File: src/rtl/line_follow_ctrl_if.sv
// Sensor/mode inputs and motor-drive outputs of the line-follower controller.
interface line_follow_ctrl_if #(
  parameter int N_SENS = 5,
  parameter int DUTY_W = 12,
  parameter int LAP_W  = 8
);
  logic [N_SENS-1:0] sensors;
  logic [1:0]        circuit;
  logic [1:0]        directie_driverA;
  logic [1:0]        directie_driverB;
  logic [DUTY_W-1:0] factor_dc_driverA;
  logic [DUTY_W-1:0] factor_dc_driverB;
  logic              semnal_stanga;
  logic              semnal_dreapta;
  logic              stop;
  logic [LAP_W-1:0]  count_ture;
  logic [2:0]        state_dbg;

  modport slave (
    input  sensors, circuit,
    output directie_driverA, directie_driverB, factor_dc_driverA, factor_dc_driverB,
           semnal_stanga, semnal_dreapta, stop, count_ture, state_dbg
  );
  modport master (
    output sensors, circuit,
    input  directie_driverA, directie_driverB, factor_dc_driverA, factor_dc_driverB,
           semnal_stanga, semnal_dreapta, stop, count_ture, state_dbg
  );
endinterface

File: src/rtl/line_follow_ctrl.sv
// Line-follower controller: sensor sync/debounce, steering FSM, lap counting,
// registered motor direction/duty and indicator outputs.
module line_follow_ctrl #(
  parameter int                 N_SENS     = 5,
  parameter int                 DUTY_W     = 12,
  parameter logic [DUTY_W-1:0]  DUTY_MAX   = 12'h999,
  parameter logic [DUTY_W-1:0]  DUTY_TURN  = 12'h400,
  parameter int                 DEB_CYC    = 4,
  parameter int                 LOST_TMO   = 50000,
  parameter int                 LAP_W      = 8,
  parameter int                 LAP_TARGET = 10
) (
  input logic              clk,
  input logic              rst,
  line_follow_ctrl_if.slave bus
);
  localparam int C  = (N_SENS - 1) / 2;
  localparam int CW = (DEB_CYC > 1) ? $clog2(DEB_CYC) : 1;
  localparam int TW = (LOST_TMO > 1) ? $clog2(LOST_TMO) : 1;
  localparam logic [1:0] FWD = 2'b10, REV = 2'b01, OFF = 2'b00;

  typedef enum logic [2:0] {
    IDLE = 3'd0, FOLLOW = 3'd1, SEARCH = 3'd2, LOST = 3'd3, FINISH = 3'd4
  } state_t;

  state_t            state, state_nx;
  logic [N_SENS-1:0] sync1, sync2, deb;
  logic              last_side, last_nx, fin_q;
  logic [TW-1:0]     timer, timer_nx;
  logic [LAP_W-1:0]  count, count_nx, cnt_inc;
  logic              lap_hit;

  logic [1:0]        dir_a, dir_b, dir_a_nx, dir_b_nx;
  logic [DUTY_W-1:0] duty_a, duty_b, duty_a_nx, duty_b_nx;
  logic              sl, sr, stp, sl_nx, sr_nx, stp_nx;

  always_ff @(posedge clk or posedge rst)
    if (rst) begin
      sync1 <= '0;
      sync2 <= '0;
    end else begin
      sync1 <= bus.sensors;
      sync2 <= sync1;
    end

  // A bit flips only after DEB_CYC consecutive differing samples.
  for (genvar i = 0; i < N_SENS; i++) begin : g_deb
    logic [CW-1:0] cnt;
    logic          bit_q;
    always_ff @(posedge clk or posedge rst)
      if (rst) begin
        cnt   <= '0;
        bit_q <= 1'b0;
      end else if (sync2[i] == bit_q) begin
        cnt <= '0;
      end else if (cnt == CW'(DEB_CYC - 1)) begin
        cnt   <= '0;
        bit_q <= sync2[i];
      end else begin
        cnt <= cnt + 1'b1;
      end
    assign deb[i] = bit_q;
  end

  logic l_t, r_t, m_t, on_line, fin, lap_rise;
  assign l_t      = |deb[C-1:1];
  assign r_t      = |deb[N_SENS-2:C+1];
  assign m_t      = deb[C];
  assign on_line  = l_t | r_t | m_t;
  assign fin      = deb[0] & deb[N_SENS-1];
  assign lap_rise = fin & ~fin_q;
  assign cnt_inc  = (&count) ? count : count + LAP_W'(1);

  always_comb begin
    state_nx = state;
    last_nx  = last_side;
    timer_nx = timer;
    count_nx = count;
    lap_hit  = 1'b0;
    if (bus.circuit == 2'b00) begin
      state_nx = IDLE;
      count_nx = '0;
    end else begin
      case (state)
        IDLE: state_nx = FOLLOW;
        FOLLOW, SEARCH: begin
          // Lap is counted before the line-loss decision of the same cycle.
          if (lap_rise) begin
            count_nx = cnt_inc;
            lap_hit  = (bus.circuit == 2'b01 && cnt_inc == LAP_W'(1)) ||
                       (bus.circuit == 2'b10 && cnt_inc == LAP_W'(LAP_TARGET));
          end
          if (lap_hit) begin
            state_nx = FINISH;
          end else if (state == FOLLOW) begin
            if (!on_line) begin
              state_nx = SEARCH;
              timer_nx = '0;
            end else if (l_t && !r_t) begin
              last_nx = 1'b0;
            end else if (r_t && !l_t) begin
              last_nx = 1'b1;
            end
          end else begin
            if (on_line)                          state_nx = FOLLOW;
            else if (timer == TW'(LOST_TMO - 1)) state_nx = LOST;
            else                                  timer_nx = timer + 1'b1;
          end
        end
        LOST:    if (on_line) state_nx = FOLLOW;
        FINISH:  state_nx = FINISH;
        default: state_nx = IDLE;
      endcase
    end
  end

  // Outputs are decoded from the next state so they line up with state_dbg.
  always_comb begin
    dir_a_nx  = OFF;
    dir_b_nx  = OFF;
    duty_a_nx = '0;
    duty_b_nx = '0;
    stp_nx    = 1'b1;
    sl_nx     = deb[0];
    sr_nx     = deb[N_SENS-1];
    case (state_nx)
      IDLE: begin
        sl_nx = 1'b0;
        sr_nx = 1'b0;
      end
      FOLLOW: begin
        stp_nx    = 1'b0;
        dir_a_nx  = FWD;
        dir_b_nx  = FWD;
        duty_a_nx = (l_t && !r_t) ? DUTY_TURN : DUTY_MAX;
        duty_b_nx = (r_t && !l_t) ? DUTY_TURN : DUTY_MAX;
      end
      SEARCH: begin
        dir_a_nx  = last_nx ? FWD : REV;
        dir_b_nx  = last_nx ? REV : FWD;
        duty_a_nx = DUTY_TURN;
        duty_b_nx = DUTY_TURN;
      end
      default: ;
    endcase
  end

  always_ff @(posedge clk or posedge rst)
    if (rst) begin
      state     <= IDLE;
      last_side <= 1'b0;
      timer     <= '0;
      count     <= '0;
      fin_q     <= 1'b0;
      dir_a     <= OFF;
      dir_b     <= OFF;
      duty_a    <= '0;
      duty_b    <= '0;
      sl        <= 1'b0;
      sr        <= 1'b0;
      stp       <= 1'b1;
    end else begin
      state     <= state_nx;
      last_side <= last_nx;
      timer     <= timer_nx;
      count     <= count_nx;
      fin_q     <= fin;
      dir_a     <= dir_a_nx;
      dir_b     <= dir_b_nx;
      duty_a    <= duty_a_nx;
      duty_b    <= duty_b_nx;
      sl        <= sl_nx;
      sr        <= sr_nx;
      stp       <= stp_nx;
    end

  assign bus.directie_driverA  = dir_a;
  assign bus.directie_driverB  = dir_b;
  assign bus.factor_dc_driverA = duty_a;
  assign bus.factor_dc_driverB = duty_b;
  assign bus.semnal_stanga     = sl;
  assign bus.semnal_dreapta    = sr;
  assign bus.stop              = stp;
  assign bus.count_ture        = count;
  assign bus.state_dbg         = state;
endmodule
File: src/flat_wrapper.sv
// flat-port wrapper written by rule: the top's interface ports become plain ports
module line_follow_ctrl_flat 
#(
  parameter int                 N_SENS     = 5,
  parameter int                 DUTY_W     = 12,
  parameter logic [DUTY_W-1:0]  DUTY_MAX   = 12'h999,
  parameter logic [DUTY_W-1:0]  DUTY_TURN  = 12'h400,
  parameter int                 DEB_CYC    = 4,
  parameter int                 LOST_TMO   = 50000,
  parameter int                 LAP_W      = 8,
  parameter int                 LAP_TARGET = 10
)
  (clk, rst, bus_sensors, bus_circuit, bus_directie_driverA, bus_directie_driverB, bus_factor_dc_driverA, bus_factor_dc_driverB, bus_semnal_stanga, bus_semnal_dreapta, bus_stop, bus_count_ture, bus_state_dbg);
  line_follow_ctrl_if #(.N_SENS(N_SENS), .DUTY_W(DUTY_W), .LAP_W(LAP_W)) bus_i ();
  input logic clk;
  input logic rst;
  input wire logic [$bits(bus_i.sensors)-1:0] bus_sensors;
  input wire logic [$bits(bus_i.circuit)-1:0] bus_circuit;
  output wire logic [$bits(bus_i.directie_driverA)-1:0] bus_directie_driverA;
  output wire logic [$bits(bus_i.directie_driverB)-1:0] bus_directie_driverB;
  output wire logic [$bits(bus_i.factor_dc_driverA)-1:0] bus_factor_dc_driverA;
  output wire logic [$bits(bus_i.factor_dc_driverB)-1:0] bus_factor_dc_driverB;
  output wire logic [$bits(bus_i.semnal_stanga)-1:0] bus_semnal_stanga;
  output wire logic [$bits(bus_i.semnal_dreapta)-1:0] bus_semnal_dreapta;
  output wire logic [$bits(bus_i.stop)-1:0] bus_stop;
  output wire logic [$bits(bus_i.count_ture)-1:0] bus_count_ture;
  output wire logic [$bits(bus_i.state_dbg)-1:0] bus_state_dbg;
  assign bus_i.sensors = bus_sensors;
  assign bus_i.circuit = bus_circuit;
  assign bus_directie_driverA = bus_i.directie_driverA;
  assign bus_directie_driverB = bus_i.directie_driverB;
  assign bus_factor_dc_driverA = bus_i.factor_dc_driverA;
  assign bus_factor_dc_driverB = bus_i.factor_dc_driverB;
  assign bus_semnal_stanga = bus_i.semnal_stanga;
  assign bus_semnal_dreapta = bus_i.semnal_dreapta;
  assign bus_stop = bus_i.stop;
  assign bus_count_ture = bus_i.count_ture;
  assign bus_state_dbg = bus_i.state_dbg;
  line_follow_ctrl #(.N_SENS(N_SENS), .DUTY_W(DUTY_W), .DUTY_MAX(DUTY_MAX), .DUTY_TURN(DUTY_TURN), .DEB_CYC(DEB_CYC), .LOST_TMO(LOST_TMO), .LAP_W(LAP_W), .LAP_TARGET(LAP_TARGET)) u_core (.clk(clk), .rst(rst), .bus(bus_i));
endmodule
File: config.mk
export PLATFORM = ihp-sg13g2
export DESIGN_NAME = line_follow_ctrl_flat
export DESIGN_NICKNAME = d
export VERILOG_FILES = /design/src/rtl/line_follow_ctrl_if.sv /design/src/rtl/line_follow_ctrl.sv /design/src/flat_wrapper.sv
export SDC_FILE = /design/constraint.sdc
export NUM_CORES = 1
export LEC_CHECK = 0
export BUFFER_PORTS_ARGS = -buffer_cell sg13g2_buf_2
export CAP_MARGIN = 20
export CELL_PAD_IN_SITES_DETAIL_PLACEMENT = 1
export CELL_PAD_IN_SITES_GLOBAL_PLACEMENT = 2
export CORE_MARGIN = 20
export CORE_UTILIZATION = 41
export DETAILED_ROUTE_END_ITERATION = 8
export PLACE_DENSITY_LB_ADDON = 0.12
export SYNTH_ARGS = -nofsm -noshare
export SYNTH_HDL_FRONTEND = slang
export SYNTH_SLANG_ARGS = --single-unit
File: constraint.sdc
create_clock -name clk -period 5.4 [get_ports clk]
set_input_delay 1.08 -clock clk [delete_from_list [all_inputs] [get_ports clk]]
set_output_delay 1.08 -clock clk [all_outputs]
set_load 0.005 [all_outputs]
==> qor.txt <==
clk_skew: 0.00338 ns
DP Worst Slack: 2.89 ns
CTS buffer count: 17
Max Buffers Root-to-Sink: 2
routed wl Metal3: 4020 um
die area: 24600 um2
critical path's top delay family: compound AO/OA/AOI/OAI gates
Tap Cells: 0
Die Y-Extent: 157 um
combinational fraction of design power: 0.206
Worst Hold Slack: 0.194 ns
grt ovf: 0
Rel. slew slack: 0.808
most common cell in the netlist: dfrbpq_1
most frequent cells after synthesis: 65 x dfrbpq_1, 42 x o21ai_1, 27 x nor2_1
r2r endpoint: u_core.bus.directie_driverA[1]$_DFF_PP0_
Antenna Cells: 0
Yosys cell types: 30
I/O Buffers: 40
Buf+Inv Stages, Crit Path: 3
Cell Chain, Critical Path: buf_2 -> or2_1 -> nand3_1 -> a21oi_1 -> o21ai_1 -> buf_1 -> buf_1 -> o21ai_1 -> o21ai_1
RR Startpoint: u_core.timer[0]$_DFFE_PP0P_
Total GRT Usage: 0.0586
slowest library cell on the worst path: o21ai_1
Min Clock Period, post-route: 2.20 ns
ranking of synthesized cells by area: dfrbpq_1 57%, o21ai_1 6.8%, nor2_1 3.5%, buf_1 3.1%, xnor2_1 2.6%
WP data arrival: 2.40 ns
Power, Total: 1.55 mW
Max-cap violations: 0
Leakage: 422 nW
average cell area after synthesis: 17.3 um2
outcome: complete, but fails checks
fin. max-slew vios: 0
PostCTS Resize Cnt: 0
crit path to: u_core.timer[5]$_DFFE_PP0P_
Synth top area share: 0.570
H-tree depth: 4
1st-iter DRT viols: 102
DRC viols: 0
Final Cell Area: 6400 um2
gpl congestion: 0.496
HPWL after detailed placement: 7560 um
Die Span X: 157 um
remaining antenna violation count: 0
fin crit share: 0.407
Worst VDD drop: 1.90 mV
FF-to-FF path depth: 8
sequential fraction of the synthesis area: 0.570
Initial Util: 0.424
max-fanout violation count: 1
sum of negative setup slack: 0 ns
number of global-route vias before repair: 2468
Post-Syn Area: 5590 um2
FP Rows: 30
Worst-Skew Late Latency: 0.33 ns
fin cells: 393
P_int: 1.18 mW
drt first pass iters: 4
Final nets: 389
Placeable Area: 13200 um2
unrepaired setup endpoints after global routing: false
global-route wire length before repair: 16000 um
Final Setup Violations: 0
Cells after Synth: 323
worst-margin pin slew: 0.482 ns
Setup crit start kind: primary input
synth warn: 1
sw power: 0.375 mW
max incr delay on CP: 0.21 ns
most common cell type on the critical path: o21ai_1
TritonCTS clock tree: done
Max Used Layer: Metal4
cts hold-fix bufs: 0
Via Count: 2385
Yosys reg bits: 65
Metal2 Routed Length: 6000 um
Hold Crit Class: reg -> reg
Worst-path clk slew: 0.03 ns
Wirelength per Cell: 25.9 um
setup bufs post-CTS: 0
post-route worst setup slack: 3.20 ns
num ports: 51
Via density: 6.07
max frequency: 455 MHz
Cell Area, Placed: 5920 um2
Cell Pwr Density: 242 nW/um2
CTS root buf: buf_4
switch share: 0.242
final WL: 10200 um
WP data required: 5.61 ns
wire length on Metal4: 139 um
r2r setup slk: 3.27 ns
Synth area leader: dfrbpq_1
Placed Cells: 361
initial antenna violation count: 0
Clk pwr share: 0.243
sequential power share: 0.552
WS Path Type: in -> reg
crit path capture type: flop
Area Overhead vs Synth: 14.5%
largest net degree at the start of global routing: 17
final core utilization: 0.486
clk sinks: 65
WP depth: 9
failing checks: fanout limit
CP Max Fanout: 8
Final Hold Viols: 0
share of cells above drive strength 1: 0.155
most used flip-flop cell after synthesis: dfrbpq_1
critical path launch point: bus_circuit[0]
## area by class of cell
| type | instances | area [um2] |
|---|---|---|
| Multi-Input combinational cell | 208 | 2060 |
| Clock buffer | 17 | 392 |
| Sequential cell | 65 | 3180 |
| Timing Repair Buffer | 59 | 501 |
| Fill cell | 884 | 6770 |
| Clock inverter | 15 | 81.6 |
| Inverter | 19 | 103 |
| Tie cell | 10 | 72.6 |
## power groups by stage
stage / clock (mW) / sequential (mW) / combinational (mW)
2_1_floorplan: 0 / 0.850 / 0.218
3_3_place_gp: 0 / 0.861 / 0.317
3_5_place_dp: 0 / 0.863 / 0.322
4_1_cts: 0.386 / 0.857 / 0.324
5_1_grt: 0.405 / 0.867 / 0.356
6_report: 0.376 / 0.855 / 0.319
## sequential cells by signal, indices dropped and copies added (netlist names), 2 cells and up
register	cells
u_core.bus.directie_driverA	2
u_core.bus.factor_dc_driverA	2
u_core.bus.directie_driverB	2
u_core.timer	16
u_core.g_deb.bit_q	5
u_core.sync2	5
u_core.bus.count_ture	8
u_core.bus.state_dbg	3
u_core.g_deb.cnt	10
u_core.bus.factor_dc_driverB	2
u_core.sync1	5
## cell usage in the layout (no fill, tap or decap), types with 14 or more instances in the layout
| cell type | Yosys | final |
|---|---|---|
| a21oi_1 | 14 | 14 |
| buf_1 | 24 | 19 |
| buf_2 | 6 | 40 |
| buf_8 | 0 | 16 |
| dfrbpq_1 | 65 | 65 |
| inv_1 | 19 | 34 |
| nand2_1 | 18 | 18 |
| nand2b_1 | 14 | 14 |
| nor2_1 | 27 | 27 |
| o21ai_1 | 42 | 42 |
## layer usage
layer,vias to the layer above,track usage
Metal1,1251,-
Metal5,-,0
Metal2,1110,0.161
Metal4,0,0
Metal3,24,0.0828
## kinds of logic after synthesis
family / after synthesis / synth area share
AOI/OAI and AO/OA: 69 / 0.119
xor gates and xnor gates: 11 / 0.0286
buffers and inverters: 49 / 0.0594
DFF: 65 / 0.570
muxes: 5 / 0.0162
other: 1 / 0.00130
and+or+nand+nor: 123 / 0.205
## worst min-delay path by stage
stage	from	endpoint	slack [ns]	cells after the start
finish	u_core.sync1[2]$_DFF_PP0_	u_core.sync2[2]$_DFF_PP0_	0.19	0
global route	u_core.sync1[1]$_DFF_PP0_	u_core.sync2[1]$_DFF_PP0_	0.20	0
CTS	u_core.sync1[1]$_DFF_PP0_	u_core.sync2[1]$_DFF_PP0_	0.20	0
detailed placement	u_core.sync1[3]$_DFF_PP0_	u_core.sync2[3]$_DFF_PP0_	0.18	0
global placement	u_core.sync1[3]$_DFF_PP0_	u_core.sync2[3]$_DFF_PP0_	0.18	0
floorplan	u_core.sync1[0]$_DFF_PP0_	u_core.sync2[0]$_DFF_PP0_	0.18	0
Note: power is estimated with default switching activity, not from simulation.
